**src/rtl/cpu_io_port.sv**
```systemverilog
// Peripheral endpoint: buffers CPU output words for the host, feeds host words to the CPU on request.
// Latency: in_req with data present -> in_vld next cycle; from empty, one edge after the host write lands.
// Backpressure: out_rdy/host_full report FIFO full; a push while full is dropped and latches ovf.

// Generic circular FIFO with first-word-fall-through head and drop reporting.
// Latency: a pushed word reaches rdata on the cycle after the pushing edge.
// Backpressure: full blocks pushes (reported on drop); pop on empty is ignored.
module io_fifo #(
  parameter int W     = 16,
  parameter int DEPTH = 4,
  parameter int CW    = $clog2(DEPTH) + 1
) (
  input  logic          clk,
  input  logic          rst_n,
  input  logic          push,
  input  logic [W-1:0]  wdata,
  input  logic          pop,
  output logic [W-1:0]  rdata,
  output logic [CW-1:0] count,
  output logic          full,
  output logic          empty,
  output logic          drop
);

  localparam int AW = $clog2(DEPTH);

  logic [W-1:0]  ram [DEPTH];
  logic [CW-1:0] wr_ptr;
  logic [CW-1:0] rd_ptr;
  logic          do_push;
  logic          do_pop;

  // Pointers carry one extra wrap bit, so their difference is the occupancy.
  assign count   = wr_ptr - rd_ptr;
  assign full    = (count == CW'(DEPTH));
  assign empty   = (count == '0);
  assign do_push = push && !full;
  assign do_pop  = pop && !empty;
  assign drop    = push && full;
  assign rdata   = ram[rd_ptr[AW-1:0]];

  // Storage is not reset; its content is only meaningful while non-empty.
  always_ff @(posedge clk) begin
    if (do_push) ram[wr_ptr[AW-1:0]] <= wdata;
  end

  // Advance pointers on accepted push/pop; they wrap modulo 2*DEPTH naturally.
  always_ff @(posedge clk or negedge rst_n) begin
    if (!rst_n) begin
      wr_ptr <= '0;
      rd_ptr <= '0;
    end else begin
      if (do_push) wr_ptr <= wr_ptr + 1'b1;
      if (do_pop)  rd_ptr <= rd_ptr + 1'b1;
    end
  end

endmodule

module cpu_io_port #(
  parameter int DATA_WIDTH = 16,
  parameter int DEPTH      = 4,
  parameter int CW         = $clog2(DEPTH) + 1
) (
  input  logic                  clk,
  input  logic                  rst_n,
  input  logic                  out_vld,
  input  logic [DATA_WIDTH-1:0] out_data,
  output logic                  out_rdy,
  input  logic                  in_req,
  output logic [DATA_WIDTH-1:0] in_data,
  output logic                  in_vld,
  input  logic                  host_wr,
  input  logic [DATA_WIDTH-1:0] host_wdata,
  output logic                  host_full,
  input  logic                  host_rd,
  output logic [DATA_WIDTH-1:0] host_rdata,
  output logic                  host_empty,
  output logic [CW-1:0]         in_count,
  output logic [CW-1:0]         out_count,
  output logic                  ovf
);

  typedef enum logic {IDLE = 1'b0, WAIT = 1'b1} state_t;

  state_t                state;
  state_t                state_nxt;
  logic                  in_pop;
  logic                  in_empty;
  logic [DATA_WIDTH-1:0] in_head;
  logic                  out_full;
  logic                  in_drop;
  logic                  out_drop;

  // CPU -> host: a same-cycle host pop does not free space for a push into a full FIFO.
  io_fifo #(.W(DATA_WIDTH), .DEPTH(DEPTH), .CW(CW)) u_out_fifo (
    .clk   (clk),
    .rst_n (rst_n),
    .push  (out_vld),
    .wdata (out_data),
    .pop   (host_rd),
    .rdata (host_rdata),
    .count (out_count),
    .full  (out_full),
    .empty (host_empty),
    .drop  (out_drop)
  );

  // Host -> CPU: drained only by the delivery state machine.
  io_fifo #(.W(DATA_WIDTH), .DEPTH(DEPTH), .CW(CW)) u_in_fifo (
    .clk   (clk),
    .rst_n (rst_n),
    .push  (host_wr),
    .wdata (host_wdata),
    .pop   (in_pop),
    .rdata (in_head),
    .count (in_count),
    .full  (host_full),
    .empty (in_empty),
    .drop  (in_drop)
  );

  assign out_rdy = !out_full;

  // Delivery FSM state register.
  always_ff @(posedge clk or negedge rst_n) begin
    if (!rst_n) state <= IDLE;
    else        state <= state_nxt;
  end

  // Decide whether to pop this cycle; empty comes from registered pointers, so there is no bypass.
  always_comb begin
    state_nxt = state;
    in_pop    = 1'b0;
    case (state)
      IDLE: begin
        if (in_req) begin
          if (!in_empty) in_pop    = 1'b1;
          else           state_nxt = WAIT;
        end
      end
      WAIT: begin
        if (!in_empty) begin
          in_pop    = 1'b1;
          state_nxt = IDLE;
        end
      end
      default: state_nxt = IDLE;
    endcase
  end

  // Register the delivered word and its one-cycle strobe; in_data holds between deliveries.
  always_ff @(posedge clk or negedge rst_n) begin
    if (!rst_n) begin
      in_data <= '0;
      in_vld  <= 1'b0;
    end else begin
      in_vld <= in_pop;
      if (in_pop) in_data <= in_head;
    end
  end

  // Sticky overflow flag; only reset clears it.
  always_ff @(posedge clk or negedge rst_n) begin
    if (!rst_n)                   ovf <= 1'b0;
    else if (in_drop || out_drop) ovf <= 1'b1;
  end

endmodule
```
**config.mk**
```make
export PLATFORM = asap7
export DESIGN_NAME = cpu_io_port
export DESIGN_NICKNAME = d
export VERILOG_FILES = /design/src/rtl/cpu_io_port.sv
export SDC_FILE = /design/constraint.sdc
export NUM_CORES = 1
export LEC_CHECK = 0
export BUFFER_PORTS_ARGS = -buffer_cell BUFx2_ASAP7_75t_R
export CAP_MARGIN = 5
export CORE_AREA = 1 1 19.3 19.5
export CORNER = WC
export DETAILED_ROUTE_END_ITERATION = 16
export DIE_AREA = 0 0 20.3 20.5
export PLACE_DENSITY = 0.49
export SYNTH_ARGS = -nofsm -noshare
export SYNTH_HDL_FRONTEND = slang
export SYNTH_SLANG_ARGS = --single-unit
```
**constraint.sdc**
```tcl
# times in ps, capacitances in fF
create_clock -name clk -period 780 [get_ports clk]
set_clock_uncertainty 5 [all_clocks]
set_input_delay 117 -clock clk [delete_from_list [all_inputs] [get_ports clk]]
set_output_delay 117 -clock clk [all_outputs]
set_load 2 [all_outputs]
```
* Word-level counts from Yosys, hierarchy flattened
Memories as Yosys holds them, arrays and structs flattened. A register that Yosys moved wholly into a read port is not among the register bits.
Index checks and enable logic that the tools add are counted.
** Storage, ports and cells
- Flip-flop bits (word level) :: 15
- Bits in writable memories :: 128
- Word-level logic and storage cells :: 42
- Memories :: 2
** Cells by class
- $add $sub $neg :: 6
- Equal/unequal tests :: 2
- Muxes and demuxes :: 10
- Bitwise operators :: 1
- Reduce and logical (&&, ||, !) cells :: 14
** Memories
- u_in_fifo.ram :: depth 4, width 16, rd ports 1, clocked after memory_dff 1, wr ports 1, RTL line 27 : logic [W-1:0] ram [DEPTH];
- u_out_fifo.ram :: depth 4, width 16, rd ports 1, clocked after memory_dff 0, wr ports 1, RTL line 27
** Operators by type and width (number)
- $add A3 B1 Y3 const B :: 4
- $mux W1 :: 8
- $eq A3 B3 Y1 const B :: 2
- $logic_and A1 B1 Y1 :: 6
- $logic_not A3 Y1 :: 2
- $sub A3 B3 Y3 :: 2
- $logic_not A1 Y1 :: 5
- $pmux W1 S2 :: 2
- $logic_or A1 B1 Y1 :: 1
- $not A1 Y1 :: 1

* Logic depth before layout (Yosys ltp)
Gate-level depths: netlist of the first run.
- Depth in word-level cells :: 6
- Gate-level depth with buffers :: 11
- Gate-level depth less buffers :: 8

* Modules after synthesis
A second synthesis of the first run with hierarchy kept.
** Second synthesis, totals
- Cell total of the unflattened synthesis :: 915
- Area, all modules :: 116.013 um2
** By module, submodules not included
- io_fifo at u_out_fifo :: instances 1, cells each 416, area each 51.832 um2, sequential area each 20.937 um2
- io_fifo at u_in_fifo :: instances 1, cells each 415, area each 51.511 um2, sequential area each 20.937 um2
- cpu_io_port :: instances 1, cells each 84, area each 12.670 um2, sequential area each 7.203 um2

* Least setup slack after synthesis of the first run
OpenSTA, ideal clock, no wires.
- Path kind :: register to register
- Start point :: register u_out_fifo.rd_ptr[1]
- End point :: memory u_out_fifo.ram[0][10]
- Setup time :: 28.1 ps
- Arrival :: 628.6 ps
- Data required time :: 746.9 ps
- Setup slack :: 118.3 ps
- Cell stages (with the launch flop) :: 11
- Buffers on the path :: 5
- Clock period less this slack :: 661.7 ps
- Path through :: DFFASRHQNx1 -> BUFx2 -> BUFx2 -> INVx1 -> FAx1 -> OR2x2 -> BUFx6f -> BUFx12f -> OAI21x1 -> BUFx6f -> AO21x2
** Between the ends
- Word-level cells in the longest chain between the ends :: 6
** Ends and longest elaborated chain
- start: declaration :: RTL line 29 : logic [CW-1:0] rd_ptr;
- start signal: assignment :: RTL line 54 : if (do_pop) rd_ptr <= rd_ptr + 1'b1;
- $sub A3 B3 Y3 :: RTL line 34 : assign count = wr_ptr - rd_ptr;
- named net out_count[1] :: RTL line 80 : output logic [CW-1:0] out_count,
- $eq A3 B3 Y1 :: RTL line 35 : assign full = (count == CW'(DEPTH));
- $logic_not A1 Y1 :: RTL line 37 : assign do_push = push && !full;
- $logic_and A1 B1 Y1 :: RTL line 37
- $mux W1 :: RTL line 44 : if (do_push) ram[wr_ptr[AW-1:0]] <= wdata;
- $mux W1 (implied by the code) :: RTL line 44
- end: declaration :: RTL line 27
The timed path passes the listed nets, and every way through them passes these cells.

* Final worst setup path of the first run
- Start point :: register u_in_fifo.wr_ptr[1]
- End point :: output port host_full
** Between the ends
- Word-level cells in the longest chain between the ends :: 2
** Ends and longest elaborated chain
- start: declaration :: RTL line 28 : logic [CW-1:0] wr_ptr;
- start signal: assignment :: RTL line 53 : if (do_push) wr_ptr <= wr_ptr + 1'b1;
- $sub A3 B3 Y3 :: RTL line 34
- $eq A3 B3 Y1 :: RTL line 35
- end: declaration :: RTL line 75 : output logic host_full,
No other way between the ends.

==> results of run 1 <==
-- per-layer routing --
metal	global-route usage, %	vias up	part of all wire, %
M7	0	-	0
M6	0	0	0
M5	1.92	0	2.4
M4	1.96	60	6.0
M3	16.4	333	50
M2	18.1	4647	42
M1	-	3164	-
-- final timing paths --
path                                                    end  slack (ps)  depth (start not counted)
setup / recovery                                  host_full          43                          6
max in group asynchronous  u_out_fifo.rd_ptr[1]$_DFFE_PN0P_         694                          1
hold reg to reg                      in_data[5]$_DFFE_PN0P_          79                          1
setup reg to reg             u_out_fifo.ram[2][7]$_DFFE_PP_         141                          6
min in group clk           u_out_fifo.rd_ptr[0]$_DFFE_PN0P_          51                          3
hold / removal                       in_data[2]$_DFFE_PN0P_          19                          1
-- worst register-to-register path, stage delays in order, from the launching register on --
cell and delay (ps):
DFFASRHQNx1 122, AND2x2 54, FAx1 67, BUFx2 45, OR2x2 97, OAI21x1 153, AO21x2 71
-- through the flow --
stage	hold slack (ps)	worst slack, ps	cells
6_report	18.7	42.8	1115
5_1_grt	18.6	14.2	1115
4_1_cts	21.4	20.2	1113
3_5_place_dp	79.4	128	1079
3_3_place_gp	79.2	125	1079
2_1_floorplan	74.9	118	919
-- layout make-up --
cell class | instances | area (µm²)
clock inverters | 10 | 1.11
clock buffers | 22 | 4.33
tie cells | 31 | 1.36
inverters | 158 | 6.93
well taps | 136 | 3.97
repair buffers | 99 | 7.35
multi-input cells | 500 | 53.6
fillers | 1695 | 207
flip-flops and latches | 159 | 49.1
-- layout by cell type, fill, tap and decap left out, types with 10 or more instances in the layout --
cell type and instances:
OA211x2 162, INVx1 157, AO21x1 148, DFFHQNx1 128, BUFx2 96, NOR2x1 35
NAND2x1 34, DFFASRHQNx1 31, TIEHIx1 31, AO21x2 30, AOI211x1 17, BUFx10 17
AOI22x1 16, XOR2x2 10
-- cell families (layout without fill, tap and decap cells) --
logic type / Yosys count / in the layout
AOI/OAI and AO/OA: 387 / 387
xor gates and xnor gates: 19 / 21
adders and majority gates: 2 / 2
buffers and inverters: 231 / 289
DFF: 159 / 159
other: 1 / 31
and+or+nand+nor: 90 / 90
-- timing repair --
| item | 4_1_cts | 5_1_grt |
|---|---|---|
| gates cloned | 2 | 0 |
| hold buffers | 0 | 0 |
| setup buffers | 0 | 2 |
| pin swaps | 2 | 0 |
| endpoints found under the setup margin | 2 | 2 |
| resized for setup | 0 | 1 |
| endpoints found under the hold margin | 0 | 0 |
-- sequential cells by signal (all words and copies together), names as in the netlist --
name	count
in_data	16
in_vld	1
ovf	1
state	1
u_in_fifo.ram	64
u_in_fifo.rd_ptr	3
u_in_fifo.wr_ptr	3
u_out_fifo.ram	64
u_out_fifo.rd_ptr	3
u_out_fifo.wr_ptr	3
==> results.sh, run 1 <==
export IMPL_synth_common_cells="162 x OA211x2, 158 x INVx1, 148 x AO21x1"
export IMPL_critPathBufInv=2
export IMPL_worstSetupStartpoint="u_in_fifo.wr_ptr[1]$_DFFE_PN0P_"
export IMPL_clk_latency_ps=127
export IMPL_end_kind="output port"
export IMPL_status="finished clean"
export IMPL_max_cap_violations=0
export IMPL_path_common_cell="XOR2x2"
export IMPL_cts_buffers=17
export IMPL_drcViolationCount=0
export IMPL_synth_cells=889
export IMPL_postPlaceCellArea_um2=122
export IMPL_yosysTopAreaCellShare_pct=32.3
export IMPL_diodes=0
export IMPL_slew_headroom_pct=26.6
export IMPL_final_area_um2=128
export IMPL_die_width_um=20.3
export IMPL_io_buffers=80
export IMPL_synth_area_um2=116
export IMPL_cts_sinks=159
export IMPL_grt_util_all_layers_pct=7.91
export IMPL_synth_area_leaders="DFFHQNx1 32%, OA211x2 16%, AO21x1 11%, DFFASRHQNx1 10%, INVx1 6.0%"
export IMPL_grt_pass1_vias=7320
export IMPL_syn_avg_cell_area_um2=0.130
export IMPL_timing_fmax_mhz=1360
export IMPL_crit_slowest_cell="DFFASRHQNx1"
export IMPL_dr_first_iter_drc_count=137
export IMPL_r2r_start="u_out_fifo.wr_ptr[0]$_DFFE_PN0P_"
export IMPL_synth_compound_area_share_pct=36.2
export IMPL_ys_flop_type="DFFHQNx1"
export IMPL_path_max_fanout=13
export IMPL_synth_fa_ha_area_share_pct=0.353
export IMPL_min_period_ps=737
export IMPL_clkTransAtPathRegs_ps=26
export IMPL_rows=68
export IMPL_wl_m2_um=1110
export IMPL_critPathKind="register to output port"
export IMPL_grt_overflow=0
export IMPL_ys_seq_area_share_pct=42.4
export IMPL_final_antenna_net_count=0
export IMPL_ys_types=28
export IMPL_rsz0062_at_grt="false"
export IMPL_start_kind="register"
export IMPL_die_h_um=20.5
export IMPL_min_path_type="input port to async pin"
export IMPL_timing_final_crit_share_pct=94.5
export IMPL_avgViaCountPerCell=7.36
export IMPL_tightest_slew_ps=235
export IMPL_gp_congestion=0.541
export IMPL_async_flop_share_pct=19.5
export IMPL_syn_to_final_growth_pct=10.5
export IMPL_cts_tree="done"
export IMPL_drive_above_1_share_pct=36.5
export IMPL_dieArea_um2=416
export IMPL_post_drt_wl_per_cell_um=2.39
export IMPL_crit_arrival_ps=615
export IMPL_synth_most_common_cell="OA211x2"
export IMPL_grt_pass1_wl_um=4050
export IMPL_cts_root_buf="BUFx4"
export IMPL_yosys_area_share_simple_pct=6.88
export IMPL_cpLargestDelayFamily="XOR/XNOR gates"
export IMPL_synth_largest_area_cell="DFFHQNx1"
export IMPL_m3WireLength_um=1330
export IMPL_drv_slew=0
export IMPL_grt_start_max_net_pins=67
export IMPL_ys_ff_latch=159
export IMPL_synth_comb_area_leader="compound AO/OA/AOI/OAI gates"
export IMPL_setup_tns_ps=0
export IMPL_synth_xor_area_share_pct=2.63
export IMPL_synth_warnings=1
export IMPL_final_util_pct=38.1
export IMPL_m4RoutedLength_um=159
export IMPL_core_area_um2=335
export IMPL_nets=1006
export IMPL_crit_path_cell_trace="FAx1 > XOR2x2 > XOR2x2 > INVx1 > AND2x2 > BUFx2"
export IMPL_clockBufferDepth=2
export IMPL_final_hold_viol_count=0
export IMPL_cpPeakStageDelay_ps=134
export IMPL_vias=8204
export IMPL_htreeDepth=4
export IMPL_cp_required_ps=658
export IMPL_hpwl_um=1630
export IMPL_finalSetupViolCount=0
export IMPL_first_pass_iters=4
export IMPL_wl_um=2670
export IMPL_ios=81
export IMPL_start_util_pct=34.5
Power of run 1 is left out: the tool's default activity adds up to more than one toggle a clock period on the data nets, which glitch-free logic cannot reach.
==> run 2: changes to the inputs <==
ABC_AREA = 1   (was unset)
CORE_AREA = 1 1 21.2 21.4   (was 1 1 19.3 19.5)
DIE_AREA = 0 0 22.2 22.4   (was 0 0 20.3 20.5)
SYNTH_HIERARCHICAL = 1   (was unset)
SYNTH_MINIMUM_KEEP_SIZE = 0   (was unset)
clock period = 800 ps   (was 780 ps; I/O delays follow)
==> run 2 against run 1 <==
  * Wire length is 7.0% higher
  * Sequential share of layout area is 6.1 points lower
  * Critical endpoint is now host_rdata[3]
  * Register-to-register slack worse by 5 ps
  * Critical path type unchanged
  * First-iteration DRC count is 34% lower
  * Global-route usage is 0.66 points lower
  * Cell count is 15% higher
  * Via count is 2.8% higher
==> results.sh, run 2 <==
export IMPL_status="finished clean"
export IMPL_postPlaceCellArea_um2=145
export IMPL_synth_common_cells="165 x INVx1, 164 x NAND2x1, 144 x OAI21x1"
export IMPL_drv_slew=0
export IMPL_grt_util_all_layers_pct=7.24
export IMPL_grt_overflow=0
export IMPL_tightest_slew_ps=264
export IMPL_powerDensity_nw_per_um2=8790
export IMPL_crit_arrival_ps=585
export IMPL_end_kind="output port"
export IMPL_hpwl_um=1880
export IMPL_die_h_um=22.4
export IMPL_start_kind="register"
export IMPL_post_drt_wl_per_cell_um=2.22
export IMPL_nets=1161
export IMPL_syn_avg_cell_area_um2=0.132
export IMPL_clk_latency_ps=129
export IMPL_peakVddDrop_uv=2300
export IMPL_synth_area_um2=141
export IMPL_ys_seq_area_share_pct=34.9
export IMPL_wl_um=2860
export IMPL_cp_required_ps=675
export IMPL_ys_ff_latch=159
export IMPL_grt_start_max_net_pins=65
export IMPL_clockBufferDepth=2
export IMPL_final_cell_mix="165 x INVx1, 164 x NAND2x1, 144 x OAI21x1"
export IMPL_drive_above_1_share_pct=17.8
export IMPL_place_ws_ps=139
export IMPL_m3WireLength_um=1410
export IMPL_diodes=0
export IMPL_instances_no_fill=1284
export IMPL_dr_first_iter_drc_count=91
export IMPL_final_hold_viol_count=0
export IMPL_top_layer_used="M5"
export IMPL_min_path_type="input port to async pin"
export IMPL_dieArea_um2=497
export IMPL_synth_most_common_cell="INVx1"
export IMPL_path_max_fanout=21
export IMPL_final_area_um2=152
export IMPL_dp_cells=1251
export IMPL_async_flop_share_pct=19.5
export IMPL_ys_flop_type="DFFHQNx1"
export IMPL_setup_tns_ps=0
export IMPL_start_util_pct=34.5
export IMPL_gp_congestion=0.512
export IMPL_leakage_nw=1400
export IMPL_drcViolationCount=0
export IMPL_final_antenna_net_count=0
export IMPL_yosysTopAreaCellShare_pct=26.5
export IMPL_ys_types=28
export IMPL_grt_pass1_wl_um=4440
export IMPL_min_period_ps=710
export IMPL_syn_to_final_growth_pct=7.92
export IMPL_finalWorstSetupSlack_ps=90.2
export IMPL_cts_root_buf="BUFx4"
export IMPL_synth_warnings=34
export IMPL_clkTransAtPathRegs_ps=26
export IMPL_m4RoutedLength_um=126
export IMPL_first_pass_iters=4
export IMPL_synth_cells=1067
export IMPL_cts_tree="done"
export IMPL_htreeDepth=4
export IMPL_core_area_um2=408
export IMPL_rows=75
export IMPL_vias=8433
export IMPL_rsz0062_at_grt="false"
export IMPL_cts_sinks=159
export IMPL_critPathKind="register to output port"
export IMPL_max_cap_violations=0
export IMPL_io_buffers=80
export IMPL_timing_final_crit_share_pct=88.7
export IMPL_finalSetupViolCount=0
export IMPL_timing_fmax_mhz=1410
export IMPL_synth_largest_area_cell="DFFHQNx1"
export IMPL_synth_area_leaders="DFFHQNx1 27%, NAND3x1 14%, OAI21x1 12%, NAND2x1 10%, DFFASRHQNx1 8.3%"
export IMPL_die_width_um=22.2
export IMPL_slew_headroom_pct=17.4
export IMPL_avgViaCountPerCell=6.57
export IMPL_final_common_cell="INVx1"
export IMPL_grt_pass1_vias=8037
export IMPL_ctsResizeCount=0
export IMPL_wl_m2_um=1270
export IMPL_ios=81
export IMPL_cts_buffers=17
==> run 2: cell count changes in the layout (fill, tap and decap cells not counted), sizes merged, moves of 16 or more <==
cell    before  now
AO21       178   65
AO22         0   32
AOI211      17    0
AOI22       16    0
NAND2       35  181
NAND3        0  128
OA211      162    0
OAI21        9  144
==> run 2: worst paths after layout <==
kind	from	endpoint	slack (ps)	cells after the start
min reg2reg	u_out_fifo/ram[2][15]$_DFFE_PP_	u_out_fifo/ram[2][15]$_DFFE_PP_	85	3
max	u_out_fifo/rd_ptr[1]$_DFFE_PN0P_	host_rdata[3]	90	5
max in group asynchronous	rst_n	u_in_fifo/rd_ptr[2]$_DFFE_PN0P_	624	3
min	rst_n	in_data[7]$_DFFE_PN0P_	11	2
min in group clk	in_req	state$_DFF_PN0_	28	2
max reg2reg	u_in_fifo/wr_ptr[0]$_DFFE_PN0P_	u_in_fifo/ram[1][15]$_DFFE_PP_	136	9
==> run 2: cell type report <==
type / instances / area, µm²
Sequential cell: 159 / 49.1
Clock inverter: 9 / 1.31
Clock buffer: 23 / 5.67
Fill cell: 2027 / 256
Tie cell: 31 / 1.36
Multi-Input combinational cell: 630 / 74.0
Timing Repair Buffer: 109 / 8.40
Tap cell: 150 / 4.37
Inverter: 173 / 7.68
==> run 2: worst max-delay path, cell delays in order (launching register included) <==
cell,delay [ps]
DFFASRHQNx1,100
BUFx2,95
NOR2x1,116
AO22x1,70
AO21x1,38
BUFx2,36
==> run 2: per-layer routing <==
metal  track usage [%]  up-vias
M1                   -     3407
M2                17.1     4753
M3                14.5      219
M4                2.16       54
M5                1.51        0
M6                   0        0
M7                   0        -
==> run 2: metrics by stage <==
stage	total power (W)	utilization [%]	hold slack [ps]
6_report	0.00133	37.2	11.2
5_1_grt	0.00140	37.2	0.598
4_1_cts	0.00135	37.2	5.08
3_5_place_dp	0.00115	35.5	85.1
3_3_place_gp	0.00115	35.5	84.7
2_1_floorplan	0.00106	-	83.0
==> run 2: kinds of logic after synthesis <==
| kind of cell | share of synthesized area, % |
|---|---|
| AOI/OAI and AO/OA | 19.3 |
| other | 0.0932 |
| DFF | 34.9 |
| xor gates and xnor gates | 2.29 |
| and+or+nand+nor | 30.7 |
| buffers and inverters | 12.4 |
| adders and majority gates | 0.290 |
==> run 2: timing repair <==
item	in CTS	in global routing
endpoints found under the setup margin	0	0
hold buffers	1	0
setup buffers	0	0
endpoints found under the hold margin	10	0
==> run 2: power breakdown <==
group	internal (W)	switching, W	total (W)
Combinational	0.000271	0.000475	0.000747
Sequential	0.000342	0.0000390	0.000382
Clock	0.000125	0.0000805	0.000206
No activity file was read; power rests on OpenSTA's default activity.
